===== src/rtl/serial_addsub_if.sv =====
// Handshake and result bus between the operand decode stage and the bit-serial add/sub unit.
interface serial_addsub_if #(
   parameter int WIDTH = 32
);
   logic             start;
   logic             op_sub;
   logic [WIDTH-1:0] a;
   logic [WIDTH-1:0] b;
   logic             busy;
   logic             done;
   logic [WIDTH-1:0] result;
   logic             carryout;
   logic             overflow;
   logic             zero;

   modport master (
      output start, op_sub, a, b,
      input  busy, done, result, carryout, overflow, zero
   );

   modport slave (
      input  start, op_sub, a, b,
      output busy, done, result, carryout, overflow, zero
   );
endinterface


===== src/rtl/serial_addsub.sv =====
// Bit-serial adder/subtractor: one fulladder slice per clock, WIDTH+1 cycles per op.
// Start is only taken while not busy; requests during RUN are dropped, not queued.

module fulladder (
   input  logic a,
   input  logic b,
   input  logic cin,
   output logic sum,
   output logic cout
);
   assign sum  = a ^ b ^ cin;
   assign cout = (a & b) | (cin & (a ^ b));
endmodule

module serial_addsub #(
   parameter int WIDTH = 32
) (
   input  logic            clk,
   input  logic            rst_n,
   serial_addsub_if.slave  bus
);
   localparam int CW = (WIDTH > 2) ? $clog2(WIDTH) : 1;

   typedef enum logic [1:0] {
      IDLE = 2'd0,
      RUN  = 2'd1,
      DONE = 2'd2
   } state_t;

   state_t           state;
   logic [WIDTH-1:0] sa;
   logic [WIDTH-1:0] sb;
   logic [WIDTH-1:0] w;
   logic             cf;
   logic [CW-1:0]    cnt;

   logic             busy_q;
   logic             done_q;
   logic [WIDTH-1:0] result_q;
   logic             carry_q;
   logic             ovf_q;
   logic             zero_q;

   logic             fa_sum;
   logic             fa_cout;
   logic [WIDTH-1:0] w_next;
   logic             last;

   fulladder u_fa (
      .a    (sa[0]),
      .b    (sb[0]),
      .cin  (cf),
      .sum  (fa_sum),
      .cout (fa_cout)
   );

   assign w_next = {fa_sum, w[WIDTH-1:1]};
   assign last   = (cnt == CW'(WIDTH - 1));

   always_ff @(posedge clk) begin
      if (!rst_n) begin
         state    <= IDLE;
         busy_q   <= 1'b0;
         done_q   <= 1'b0;
         result_q <= '0;
         carry_q  <= 1'b0;
         ovf_q    <= 1'b0;
         zero_q   <= 1'b0;
         sa       <= '0;
         sb       <= '0;
         w        <= '0;
         cf       <= 1'b0;
         cnt      <= '0;
      end else begin
         case (state)
            IDLE, DONE: begin
               done_q <= 1'b0;
               if (bus.start) begin
                  sa     <= bus.a;
                  // subtraction is A + ~B + 1: the +1 enters as the initial carry
                  sb     <= bus.op_sub ? ~bus.b : bus.b;
                  cf     <= bus.op_sub;
                  cnt    <= '0;
                  w      <= '0;
                  state  <= RUN;
                  busy_q <= 1'b1;
               end else begin
                  state  <= IDLE;
                  busy_q <= 1'b0;
               end
            end
            RUN: begin
               sa  <= sa >> 1;
               sb  <= sb >> 1;
               w   <= w_next;
               cf  <= fa_cout;
               cnt <= cnt + CW'(1);
               if (last) begin
                  // cf still holds the carry into the MSB slice on this edge
                  result_q <= w_next;
                  carry_q  <= fa_cout;
                  ovf_q    <= cf ^ fa_cout;
                  zero_q   <= (w_next == '0);
                  state    <= DONE;
                  busy_q   <= 1'b0;
                  done_q   <= 1'b1;
               end
            end
            default: begin
               state  <= IDLE;
               busy_q <= 1'b0;
               done_q <= 1'b0;
            end
         endcase
      end
   end

   assign bus.busy     = busy_q;
   assign bus.done     = done_q;
   assign bus.result   = result_q;
   assign bus.carryout = carry_q;
   assign bus.overflow = ovf_q;
   assign bus.zero     = zero_q;
endmodule


===== src/flat_wrapper.sv =====
// flat-port wrapper written by rule: the top's interface ports become plain ports
module serial_addsub_flat 
#(
   parameter int WIDTH = 32
)
  (clk, rst_n, bus_start, bus_op_sub, bus_a, bus_b, bus_busy, bus_done, bus_result, bus_carryout, bus_overflow, bus_zero);
  serial_addsub_if #(.WIDTH(WIDTH)) bus_i ();
  input  logic clk;
  input  logic rst_n;
  input wire logic [$bits(bus_i.start)-1:0] bus_start;
  input wire logic [$bits(bus_i.op_sub)-1:0] bus_op_sub;
  input wire logic [$bits(bus_i.a)-1:0] bus_a;
  input wire logic [$bits(bus_i.b)-1:0] bus_b;
  output wire logic [$bits(bus_i.busy)-1:0] bus_busy;
  output wire logic [$bits(bus_i.done)-1:0] bus_done;
  output wire logic [$bits(bus_i.result)-1:0] bus_result;
  output wire logic [$bits(bus_i.carryout)-1:0] bus_carryout;
  output wire logic [$bits(bus_i.overflow)-1:0] bus_overflow;
  output wire logic [$bits(bus_i.zero)-1:0] bus_zero;
  assign bus_i.start = bus_start;
  assign bus_i.op_sub = bus_op_sub;
  assign bus_i.a = bus_a;
  assign bus_i.b = bus_b;
  assign bus_busy = bus_i.busy;
  assign bus_done = bus_i.done;
  assign bus_result = bus_i.result;
  assign bus_carryout = bus_i.carryout;
  assign bus_overflow = bus_i.overflow;
  assign bus_zero = bus_i.zero;
  serial_addsub #(.WIDTH(WIDTH)) u_core (.clk(clk), .rst_n(rst_n), .bus(bus_i));
endmodule

===== config.mk =====
export PLATFORM = ihp-sg13g2
export DESIGN_NAME = serial_addsub_flat
export DESIGN_NICKNAME = d
export VERILOG_FILES = /design/src/rtl/serial_addsub_if.sv /design/src/rtl/serial_addsub.sv /design/src/flat_wrapper.sv
export SDC_FILE = /design/constraint.sdc
export NUM_CORES = 1
export LEC_CHECK = 0
export BUFFER_PORTS_ARGS = -buffer_cell sg13g2_buf_4
export CORE_ASPECT_RATIO = 0.5
export CORE_UTILIZATION = 51
export CTS_CLUSTER_DIAMETER = 150
export DETAILED_ROUTE_END_ITERATION = 12
export GPL_ROUTABILITY_DRIVEN = 1
export HOLD_SLACK_MARGIN = 0.12
export PLACE_DENSITY = 0.78
export RECOVER_POWER = 100
export SLEW_MARGIN = 10
export SYNTH_ARGS = -nofsm -noshare
export SYNTH_HDL_FRONTEND = slang
export SYNTH_HIERARCHICAL = 1
export SYNTH_SLANG_ARGS = --single-unit

===== constraint.sdc =====
create_clock -name clk -period 1.2 [get_ports clk]
set_clock_uncertainty 0.2 [all_clocks]
set_input_delay 0.12 -clock clk [delete_from_list [all_inputs] [get_ports clk]]
set_output_delay 0.12 -clock clk [all_outputs]
set_load 0.02 [all_outputs]

# --- Word-level counts from Yosys, hierarchy flattened ---
# Cells that the tools add are included.
word_totals:
  rom_bits: 0
  latchBits: 0
  wordCells: 49
  ff_bits: 141
  mem_count: 0
  mem_bits_rw: 0
op_classes:
  mux: 17
  bitwise: 7
  div_mod_pow: 0
  n_eq_ne: 5
  n_shift: 0
  mul: 0
  magnitude_cmp: 0
  n_addsub: 1
  n_reduce_logical: 7
ops:
  columns: ["op", "count"]
  rows:
  - ["one-hot mux 32 bit (2 select lines)", 3]
  - ["2-to-1 mux 32 bit", 4]
  - ["logical NOT 32 bit", 1]
  - ["inverter 32 bit", 1]
  - ["one-hot mux 5 bit (2 select lines)", 1]
  - ["AND reduction 2 bit", 3]
  - ["adder 5 x 1 -> 5 bit (second input constant)", 1]
  - ["== test 5 bit (second input constant)", 1]
  - ["2-to-1 mux 5 bit", 1]
  - ["2-to-1 mux 1 bit", 4]
  - ["one-hot mux 1 bit (2 select lines)", 2]
  - ["one-hot mux 2 bit (2 select lines)", 1]
  - ["XOR 1 bit", 3]
  - ["bitwise AND 1 bit", 2]
  - ["== test 2 x 1 -> 1 bit (second input constant)", 1]
  - ["== test 2 bit (second input constant)", 1]
  - ["logical NOT 2 bit", 1]
  - ["2-to-1 mux 2 bit", 1]
  - ["inequality test 2 x 1 -> 1 bit (second input constant)", 1]
  - ["inequality test 2 bit (second input constant)", 1]
  - ["nonzero test 2 bit", 1]
  - ["OR reduction 2 bit", 1]
  - ["bitwise OR 1 bit", 1]

# --- Longest topological paths before layout ---
# Gate-level depths: netlist of run 1.
logic_depth:
  depth_word: 4
  ltp_mapped: 8
  depth_no_buf: 5

# --- Cells and area by module ---
# The synthesis of run 1 kept the hierarchy.
by_module_without_submodules:
  columns: ["mod", "area_each_um2", "cells_each", "seq_area_each_um2", "n_inst"]
  rows:
  - ["serial_addsub", 11685.9, 625, 6809.4, 1]
  - ["fulladder", 52.6, 5, 0.0, 1]

# --- Worst setup path after synthesis of run 1 ---
# OpenSTA, ideal clock, no wires.
synth_timing:
  path_kind: "reg-to-reg"
  start: "reg u_core.cnt[0]"
  end: "reg u_core.zero_q (netlist: u_core/bus.zero)"
  path_stages_with_launch: 7
  required_ns: 0.872
  period_less_slack_ns: 1.256
  slack_ns: -0.056
  arrival_ns: 0.929
  path_buffers: 2
  path_cell_list: "dfrbpq_1 -> and4_2 -> nand3_1 -> buf_8 -> buf_16 -> or3_1 -> o21ai_1"
synth_between:
  elab_chain_cells: 2
synth_rtl:
  columns: ["element", "line_no", "rtl"]
  rows:
  - ["start: declaration", "serial_addsub.sv:35", "logic [CW-1:0] cnt;"]
  - ["start signal: assignment", "serial_addsub.sv:97", "cnt <= cnt + CW'(1);"]
  - ["== test 5 bit", "serial_addsub.sv:58", "assign last = (cnt == CW'(WIDTH - 1));"]
  - ["AND reduction 2 bit (no source line)", null, null]
  - ["end signal: assignment", "serial_addsub.sv:103", "zero_q <= (w_next == '0);"]
  - ["end: declaration", "serial_addsub.sv:42", "logic zero_q;"]
# Every way passes these cells.
# A chain may end at the register's enable or synchronous reset.

# --- Final worst setup path of run 1 ---
layout_timing:
  start: "in bus_start"
  end: "reg u_core.sb[18]"
layout_between:
  elab_chain_cells: 2
layout_rtl:
  columns: ["element", "line_no", "rtl"]
  rows:
  - ["start: declaration", "flat_wrapper.sv:10", "input wire logic [$bits(bus_i.start)-1:0] bus_start;"]
  - ["inequality test 2 bit (no source line)", null, null]
  - ["AND reduction 2 bit (no source line)", null, null]
  - ["end signal: assignment", "serial_addsub.sv:81", "sb <= bus.op_sub ? ~bus.b : bus.b;"]
  - ["end signal: assignment", "serial_addsub.sv:94", "sb <= sb >> 1;"]
  - ["end: declaration", "serial_addsub.sv:32", "logic [WIDTH-1:0] sb;"]
# Every way passes these cells.

==> results of run 1 <==
[timing repair]
item                                    CTS  global route
pin swaps                                 0            76
gates resized for setup                  18           258
setup buffers                             4            21
endpoints found under the hold margin   137             9
endpoints found under the setup margin   76           136
hold buffers                            147             2
[placed cells by master (no fill, tap or decap), drive strengths merged]
cell           n
nor4           7
nand2         98
and4           1
nand3b         2
tiehi        139
nand3          5
xor2          33
a21oi         69
nor2b          5
dlygate4sd2    1
buf          273
o21ai         34
nor3           3
dfrbpq       139
nand4          2
dlygate4sd3  143
a22oi         65
xnor2          2
and2          33
mux2          35
inv           44
or3            1
nand2b         1
nor2          11
[worst min-delay path by stage]
stage / startpoint / depth (start not counted) / endpoint / slack (ns)
4_1_cts: bus_start / 5 / u_core/cnt[3] / -0.10
3_5_place_dp: u_core/sb[30] / 2 / u_core/sb[30] / 0.09
5_1_grt: bus_op_sub / 5 / u_core/sb[30] / 0.1
6_report: bus_op_sub / 5 / u_core/sb[30] / 0.07
2_1_floorplan: bus_a[31] / 2 / u_core/sa[31] / 0.05
3_3_place_gp: u_core/sb[30] / 2 / u_core/sb[30] / 0.08
[cell families after synthesis]
| group | count (synthesis) | synth area share, % |
|---|---|---|
| compound gates | 168 | 14.0 |
| mux | 35 | 5.41 |
| buf+inv | 83 | 6.43 |
| other cells | 1 | 0.0618 |
| xor+xnor | 35 | 4.33 |
| simple gates | 169 | 11.8 |
| flops | 139 | 58.0 |
[layout make-up]
type                            count  area, um2  area share (%)
Tie cell                          139       1010            4.93
Sequential cell                   139       6810            33.3
Clock buffer                       50       1510            7.39
Timing Repair Buffer              367       5990            29.3
Inverter                           33        180           0.879
Multi-Input combinational cell    407       4880            23.9
Clock inverter                     11       59.9           0.293
[stage by stage]
step                      total power, mW  TNS, ns  worst slack [ns]  utilization (%)
after floorplan                      7.00   -0.456           -0.0242                -
after global placement               7.32   -0.583           -0.0330             64.9
after detailed placement             7.34    -2.59           -0.0793             64.9
after CTS                            13.4   -0.186           -0.0254             83.0
after global routing                 14.6   -17.16            -0.246             90.2
final                                14.2   -11.88            -0.176             90.2
[registers in the layout, summed over array words and instances (netlist names)]
name / flops
u_core/state: 2
u_core/w: 31
u_core/bus.result: 32
u_core/sb: 32
u_core/bus.done: 1
u_core/sa: 32
u_core/cf: 1
u_core/bus.zero: 1
u_core/bus.carryout: 1
u_core/cnt: 5
u_core/bus.overflow: 1
[power by group through the flow]
stage / Combinational [mW] / Sequential [mW] / Clock [mW]
after floorplan: 0.416 / 6.58 / 0
after global placement: 0.732 / 6.59 / 0
after detailed placement: 0.749 / 6.60 / 0
after CTS: 1.13 / 6.54 / 5.72
after global routing: 1.82 / 6.58 / 6.15
final: 1.75 / 6.57 / 5.90
[worst max-delay path, cell delays in order]
cell,delay [ns]
buf_4,0.06
dlygate4sd3_1,0.38
nor2b_2,0.21
buf_8,0.13
buf_4,0.12
buf_2,0.15
a22oi_1,0.13
a21oi_2,0.11
[layer usage]
layer   vias to the layer above  routed length (um)  track usage, %
Metal3                      555               13900            14.1
Metal2                     3414               20400            33.9
Metal4                       12                4830            2.03
Metal5                        -                  72               0
Metal1                     3160                   -               -
==> metrics, run 1 <==
Min-Delay Path Class=primary input to register; WL per Instance=34.2 um; largest fanout on the critical path=8; critical path startpoint category=primary input; Initial Util=51.8%; Core ar.=0.0227 mm2; Avg Synthesized Cell Area=18.6 um2; total track usage=11.8%; setup violators final=137; pin count of the biggest net entering global routing=17; Yosys top cell by area=dfrbpq_1; via count=7141; R2R depth=6; Setup WS post-layout=-0.176 ns; cells after synthesis=630; mapped cell area=0.0117 mm2; post-synth top area share=58.0%; R2R Setup Slk=-0.15 ns; commonest cells in the netlist=139 x dfrbpq_1, 97 x nand2_1, 69 x a21oi_1; Synth area leaders=dfrbpq_1 58%, a22oi_1 6.0%, nand2_1 6.0%, mux2_1 5.4%, a21oi_1 5.3%; total CTS buffers=49; TritonCTS clock tree=built; first-pass GRT wire length=47900 um; TritonCTS Sinks=139; sequential cell area fraction in the yosys report=58.0%; pins over their fanout limit=1; # H-tree levels=5; Worst setup endpoint=u_core/sb[18]; Worst Hold Margin=0.0652 ns; Filler cells=490; Die H=142 um; Post-DP HPWL=16100 um; cell leakage power=413 nW; RR Startpoint=u_core/cnt[3]; gr ovfl total=0; Starting DRT DRC Count=996; Max IR drop VDD=0.00802 V; detailed-router iteration count before antenna repair=4; number of core rows=28; Crit Path Class=primary input to register; reg2reg end=u_core/bus.result[30]; Req. time, crit path=1.24 ns; CTS max path bufs=3; RD Place Congestion=0.491; unrepaired setup endpoints after global routing=yes; share of layout cells above drive strength 1=32.9%; post-synthesis cell type count=29; placed standard-cell area=0.0147 mm2; Placed Instances=917; antenna cells=0; remaining antenna violation count after routing=0; aggregate routed wire length=39200 um; initial antenna violation count=0; Internal Power=11.5 mW; Horiz. Die Dim=250 um; Skew-Pair Late Insertion Delay=0.38 ns; Well Taps=0; fin. max-slew vios=0; min cycle time layout=1.38 ns; Switch Pwr=2.76 mW; final hold vios=0; CP arrival=1.41 ns; filler-free cell count of the finished design=1146; port bufs=104; CP Launch Point=bus_start; Via density=6.23; number of global-route vias before repair=6624; Comb pwr share=12.3%; slew margin rel.=89.4%; Tcrit/Tclk final=115%; Seq pwr share=46.2%; pwr/cell area=696 mW/mm2; synth warn=5; most frequent cell after synthesis=dfrbpq_1; violated checks=max-fanout violations, negative setup slack; Reg clk slew, reported paths=0.03 ns; design area=0.0204 mm2; # IOs=105; post-synthesis register bit count=139; critical path endpoint category=register; clock share of power=41.5%; die area=0.0355 mm2; Tightest Pin Transition=0.267 ns; sw frac=19.4%; Residual DRC=0; Syn-to-layout area delta=74.1%; Fmax achieved=727 MHz; Synth Flop Type=dfrbpq_1; NumNets Final=1204; max-cap viol count=0; CTS root buf=buf_8; status=complete, but fails checks
No activity file was read; power rests on OpenSTA's default activity.
==> run 2, diff against run 1 <==
--- a/config.mk
+++ b/config.mk
@@ -9,6 +9,7 @@
 export CORE_ASPECT_RATIO = 0.5
 export CORE_UTILIZATION = 51
 export CTS_CLUSTER_DIAMETER = 150
+export CTS_CLUSTER_SIZE = 6
 export DETAILED_ROUTE_END_ITERATION = 12
 export GPL_ROUTABILITY_DRIVEN = 1
 export HOLD_SLACK_MARGIN = 0.12
==> constraint.sdc (replaced) <==
create_clock -name clk -period 1.1 [get_ports clk]
set_clock_uncertainty 0.2 [all_clocks]
set_input_delay 0.11 -clock clk [delete_from_list [all_inputs] [get_ports clk]]
set_output_delay 0.11 -clock clk [all_outputs]
set_load 0.02 [all_outputs]
==> run 2 against run 1 <==
  * Register-to-register slack got worse by 0.20 ns
  * Largest cell class unchanged
  * Non-clock buffer count increased by 21
  * Critical path depth shrank 3
  * Worst hold slack better by 0.051 ns
  * The flow still finishes with violations (max-fanout violations, negative setup slack)
  * Total power up 12%
  * Worst setup slack got worse by 0.17 ns
  * Routed wire length grew 19%
==> metrics, run 2 (synthesized netlist as in run 1, its figures left out) <==
CP Launch Point=u_core/sb[0]; Horiz. Die Dim=250 um (unchanged); CP arrival=1.48 ns (+0.07 ns); Initial Util=51.8% (unchanged); via count=7917 (+11%); gr ovfl total=0 (unchanged); min cycle time layout=1.45 ns; DR WL Metal3=17000 um (+23%); pwr/cell area=759 mW/mm2 (+9.1%); Metal2 WL=22600 um (+11%); CTS max path bufs=3 (unchanged); largest fanout on the critical path=2 (-6); critical path startpoint category=register; Fmax achieved=689 MHz; total track usage=14.0% (+2.2 points); setup violators final=139 (+1.5%); fin. max-slew vios=0 (unchanged); WL per Instance=39.9 um (+17%); Post-DP HPWL=16900 um (+4.9%); slew margin rel.=88.3% (-1.0 points); pin count of the biggest net entering global routing=17 (unchanged); placed standard-cell area=0.0151 mm2 (+3.0%); Min-Delay Path Class=register to register; most common cell after layout, fill and taps aside=tiehi; ordered list of cells on the worst path=xnor2_1, xnor2_1, nor4_2, nand4_1, o21ai_1; detailed-router iteration count before antenna repair=5 (+1); initial antenna violation count=0 (unchanged); Residual DRC=0 (unchanged); cell leakage power=402 nW (-2.6%); overall power=15.9 mW (+12%); total CTS buffers=49 (unchanged); status=complete, but fails checks; Placed Instances=945 (+3.1%); commonest non-fill, non-tap cells in the layout=139 x tiehi, 135 x dfrbpq_1, 127 x dlygate4sd3_1; share of layout cells above drive strength 1=32.4% (-0.53 points); pins over their fanout limit=1 (unchanged); setup TNS=-30.52 ns (-18.64 ns); Well Taps=0 (unchanged); Global Route Metal3 Usage=17.6% (+3.4 points); port bufs=104 (unchanged); critical path endpoint category=register; Metal4 wire len=6850 um (+42%); final hold vios=0 (unchanged); remaining antenna violation count after routing=0 (unchanged); antenna cells=0 (unchanged); Top Usage Layer GRT=Metal2; die area=0.0355 mm2 (unchanged); Die H=142 um (unchanged); RR Startpoint=u_core/sb[0]; Filler cells=418 (-15%); design area=0.0209 mm2 (+2.4%); aggregate routed wire length=46600 um (+19%); Worst Hold Margin=0.116 ns (+0.0511 ns); number of global-route vias before repair=7170 (+8.2%); # IOs=105 (unchanged); CTS root buf=buf_8; CP max stage delay=0.22 ns (-0.16 ns); Core ar.=0.0227 mm2 (unchanged); min-delay src=u_core/sb[7]; Tightest Pin Transition=0.293 ns (+0.0261 ns); CP max stage cell=dfrbpq_1; Crit Path Class=register to register; Reg clk slew, reported paths=0.03 ns (about the same); # H-tree levels=5 (unchanged); Metal2 Use GR=40.3% (+6.4 points); post-place setup slack=-0.167 ns (-0.0879 ns); utilization after layout=92.4% (+2.1 points); Max IR drop VDD=0.0124 V (+55%); number of core rows=28 (unchanged); Starting DRT DRC Count=1127 (+13%); first-pass GRT wire length=56200 um (+17%); Via density=6.78 (+8.8%); TritonCTS Sinks=139 (unchanged); R2R Setup Slk=-0.35 ns (-0.20 ns); GR Util Metal4=1.33% (-0.70 points); TritonCTS clock tree=built; Skew-Pair Late Insertion Delay=0.38 ns (about the same); Req. time, crit path=1.13 ns (-0.11 ns); filler-free cell count of the finished design=1168 (+1.9%); NumNets Final=1225 (+1.7%); Tcrit/Tclk final=132%; Syn-to-layout area delta=78.3%; RD Place Congestion=0.495 (+0.84%); max-cap viol count=0 (unchanged); violated checks=max-fanout violations, negative setup slack; Setup WS post-layout=-0.350 ns (-0.175 ns); Top cell by count, worst path=xnor2_1; unrepaired setup endpoints after global routing=yes
[run 2: changes by cell type in the layout (fill, tap and decap cells not counted), moves of 3 or more]
cell / change
nand2_1: +22
buf_1: +26
buf_2: -3
dlygate4sd3_1: -16
nor2_1: -3
buf_4: -7
buf_8: +14
buf_16: +9
a21oi_1: -5
a21oi_2: +5
nor2_2: +3
nand2_2: -22
[run 2: worst max-delay path, delay by kind of cell (launching register included)]
kind	cells	cell delay, ns
flops	1	0.22
compound gates	1	0.13
xor+xnor	2	0.36
simple gates	2	0.40
[run 2: final timing paths]
check | endpoint | cells past startpoint
worst min-delay path | u_core/sb[7] | 2
worst max register to register | u_core/bus.zero | 5
worst min register to register | u_core/sb[7] | 2
worst max-delay path | u_core/bus.zero | 5
[run 2: routing by layer]
metal / part of all wire [%] / vias to the layer above
Metal1: - / 3207
Metal2: 49 / 3859
Metal3: 37 / 841
Metal4: 15 / 10
Metal5: 0.20 / -
[run 2: timing repair]
| action | in CTS | in global routing |
|---|---|---|
| endpoints found under the setup margin | 135 | 140 |
| hold buffers | 127 | 0 |
| pin swaps | 68 | 71 |
| gates cloned | 0 | 0 |
| resized for setup | 186 | 88 |
| endpoints found under the hold margin | 136 | 0 |
| setup buffers | 23 | 17 |
[run 2: power by group]
| group | switching (mW) | internal [mW] |
|---|---|---|
| clock | 2.24 | 4.37 |
| sequential | 0.0905 | 7.08 |
| combinational | 0.917 | 1.19 |
| total | 3.25 | 12.6 |
[run 2: layout make-up]
type,instances,area (um2),area share (%)
Clock inverter,11,59.9,0.286
Clock buffer,51,1520,7.26
Multi-Input combinational cell,407,4840,23.1
Tie cell,139,1010,4.82
Inverter,33,180,0.858
Timing Repair Buffer,388,6510,31.1
Sequential cell,139,6820,32.6
==> run 3, diff against run 2 <==
--- a/config.mk
+++ b/config.mk
@@ -7,6 +7,7 @@
 export LEC_CHECK = 0
 export BUFFER_PORTS_ARGS = -buffer_cell sg13g2_buf_4
 export CORE_ASPECT_RATIO = 0.5
+export CORE_MARGIN = 20
 export CORE_UTILIZATION = 51
 export CTS_CLUSTER_DIAMETER = 150
 export CTS_CLUSTER_SIZE = 6
@@ -14,7 +15,6 @@
 export GPL_ROUTABILITY_DRIVEN = 1
 export HOLD_SLACK_MARGIN = 0.12
 export PLACE_DENSITY = 0.78
-export RECOVER_POWER = 100
 export SLEW_MARGIN = 10
 export SYNTH_ARGS = -nofsm -noshare
 export SYNTH_HDL_FRONTEND = slang
==> run 3 against run 2 <==
  * The flow still finishes with violations (max-fanout violations, negative setup slack)
  * Register-to-register slack better by 0.05 ns
  * Die area grew 5.6%
  * Cell area down 0.62%
  * Critical path depth up 2
  * Sequential share of layout area up 0.20 points
  * Clock-buffer cell count is the same
  * Total power shrank 1.6%
  * Cell count decreased by 1.6%
  * Worst hold slack worse by 0.010 ns
  * Combinational power is 7% lower
  * Clock power decreased by 2%
==> metrics, run 3 (synthesized netlist as in run 1, its figures left out) <==
status=complete, but fails checks; violated checks=max-fanout violations, negative setup slack; RD Place Congestion=0.507 (+2.4%); min cycle time layout=1.40 ns (-0.0475 ns); Tightest Pin Transition=0.307 ns (+0.0139 ns); Via density=6.64 (-2.0%); largest fanout on the critical path=7 (+5); WL per Instance=38.3 um (-3.9%); CP Launch Point=u_core/cnt[3]; fin. max-slew vios=0 (unchanged); number of global-route vias before repair=6696 (-6.6%); Setup WS post-layout=-0.303 ns (+0.0475 ns); Die H=147 um (+3.5%); pins over their fanout limit=1 (unchanged); most common cell after layout, fill and taps aside=tiehi; Horiz. Die Dim=255 um (+2.0%); antenna cells=0 (unchanged); port bufs=104 (unchanged); RR Startpoint=u_core/cnt[3]; remaining antenna violation count after routing=0 (unchanged); pin count of the biggest net entering global routing=17 (unchanged); Filler cells=289 (-31%); aggregate routed wire length=44000 um (-5.5%); DR WL Metal3=16600 um (-2.5%); CTS root buf=buf_8; utilization after layout=95.2% (+2.8 points); Starting DRT DRC Count=895 (-21%); cell leakage power=373 nW (-7.4%); Tcrit/Tclk final=128% (-4.3 points); Well Taps=0 (unchanged); critical path endpoint category=register; Min-Delay Path Class=register to register; number of core rows=27 (-3.6%); Post-DP HPWL=17100 um (+1.4%); first-pass GRT wire length=48700 um (-13%); gr ovfl total=0 (unchanged); critical path startpoint category=register; TritonCTS clock tree=built; setup violators final=139 (unchanged); Fmax achieved=713 MHz (+3.4%); # H-tree levels=5 (unchanged); total CTS buffers=49 (unchanged); Req. time, crit path=1.15 ns (+0.02 ns); share of layout cells above drive strength 1=35.7% (+3.3 points); R2R Setup Slk=-0.30 ns (+0.05 ns); Skew-Pair Late Insertion Delay=0.37 ns (about the same); design area=0.0208 mm2 (-0.62%); Metal2 WL=21600 um (-4.3%); Core ar.=0.0218 mm2 (-3.6%); Initial Util=53.7% (+1.9 points); max-cap viol count=0 (unchanged); Worst setup endpoint=u_core/bus.result[30]; R2R depth=7 (+2); Metal4 wire len=5520 um (-19%); commonest non-fill, non-tap cells in the layout=139 x tiehi, 136 x dfrbpq_1, 114 x dlygate4sd3_1; NumNets Final=1206 (-1.6%); reg2reg end=u_core/bus.result[30]; CP arrival=1.45 ns (-0.03 ns); hold path cells=2 (unchanged); detailed-router iteration count before antenna repair=5 (unchanged); Reg clk slew, reported paths=0.03 ns (about the same); Crit Path Class=register to register; via count=7631 (-3.6%); TritonCTS Sinks=139 (unchanged); placed standard-cell area=0.0150 mm2 (-0.70%); # IOs=105 (unchanged); pwr/cell area=752 mW/mm2 (-0.96%); CTS max path bufs=3 (unchanged); slew margin rel.=87.8% (-0.56 points); total track usage=11.2% (-2.9 points); Syn-to-layout area delta=77.2%; final hold vios=0 (unchanged); die area=0.0375 mm2 (+5.6%); Residual DRC=0 (unchanged); unrepaired setup endpoints after global routing=yes; Max IR drop VDD=0.0286 V (+130%); initial antenna violation count=0 (unchanged)
==> run 3: cell count changes in the layout (fill, tap and decap cells not counted), sizes merged <==
cell	change
buf	-6
dlygate4sd3	-13
==> run 3: area by class of cell <==
| type | count | area (um2) | share of cell area, % |
|---|---|---|---|
| Sequential cell | 139 | 6810 | 32.8 |
| Inverter | 33 | 180 | 0.864 |
| Tie cell | 139 | 1010 | 4.85 |
| Timing Repair Buffer | 369 | 6350 | 30.5 |
| Clock buffer | 51 | 1520 | 7.30 |
| Multi-Input combinational cell | 407 | 4870 | 23.4 |
| Clock inverter | 11 | 59.9 | 0.288 |
==> run 3: layer usage <==
metal	track usage (%)	up-vias	part of all wire (%)
Metal2	31.5	3734	49
Metal1	-	3176	-
Metal4	1.31	20	13
Metal3	14.2	701	38
Metal5	0	-	0.56
==> run 3: critical path, stage by stage (launching register included) <==
cell and delay, ns:
dfrbpq_1 0.18, and4_2 0.22, nand3_1 0.12, buf_4 0.13, buf_16 0.09, buf_16 0.08, mux2_1 0.16, and2_1 0.11
==> run 3: worst min path at each step <==
stage | from | end | slack, ns
floorplan | bus_a[31] | u_core/sa[31] | 0.04
global placement | u_core/sb[30] | u_core/sb[30] | 0.08
detailed placement | u_core/sb[16] | u_core/sb[16] | 0.09
CTS | u_core/sa[14] | u_core/sa[14] | 0.12
global route | u_core/sb[24] | u_core/sb[24] | 0.11
finish | u_core/sb[24] | u_core/sb[24] | 0.11
==> run 3: stage by stage <==
step / hold WS [ns] / setup TNS, ns / setup WS (ns) / total power [mW] / instances
floorplan: 0.0384 / -3.85 / -0.124 / 7.69 / 768
global placement: 0.0844 / -14.61 / -0.162 / 8.05 / 936
detailed placement: 0.0899 / -18.75 / -0.190 / 8.08 / 936
CTS: 0.121 / -15.68 / -0.177 / 14.6 / 1123
global route: 0.115 / -29.89 / -0.313 / 15.9 / 1149
finish: 0.106 / -28.27 / -0.303 / 15.6 / 1149
==> run 3: power by group <==
| group | switching, mW | internal (mW) |
|---|---|---|
| Combinational | 0.880 | 1.08 |
| Clock | 2.14 | 4.36 |
| Sequential | 0.0942 | 7.08 |
==> run 3: what timing repair did <==
| item | 4_1_cts | 5_1_grt |
|---|---|---|
| gates cloned | 0 | 0 |
| setup endpoints to repair | 138 | 140 |
| setup buffers | 11 | 30 |
| pin swaps | 5 | 40 |
| hold buffers | 114 | 0 |
| gates resized for setup | 36 | 227 |
| hold endpoints to repair | 139 | 0 |
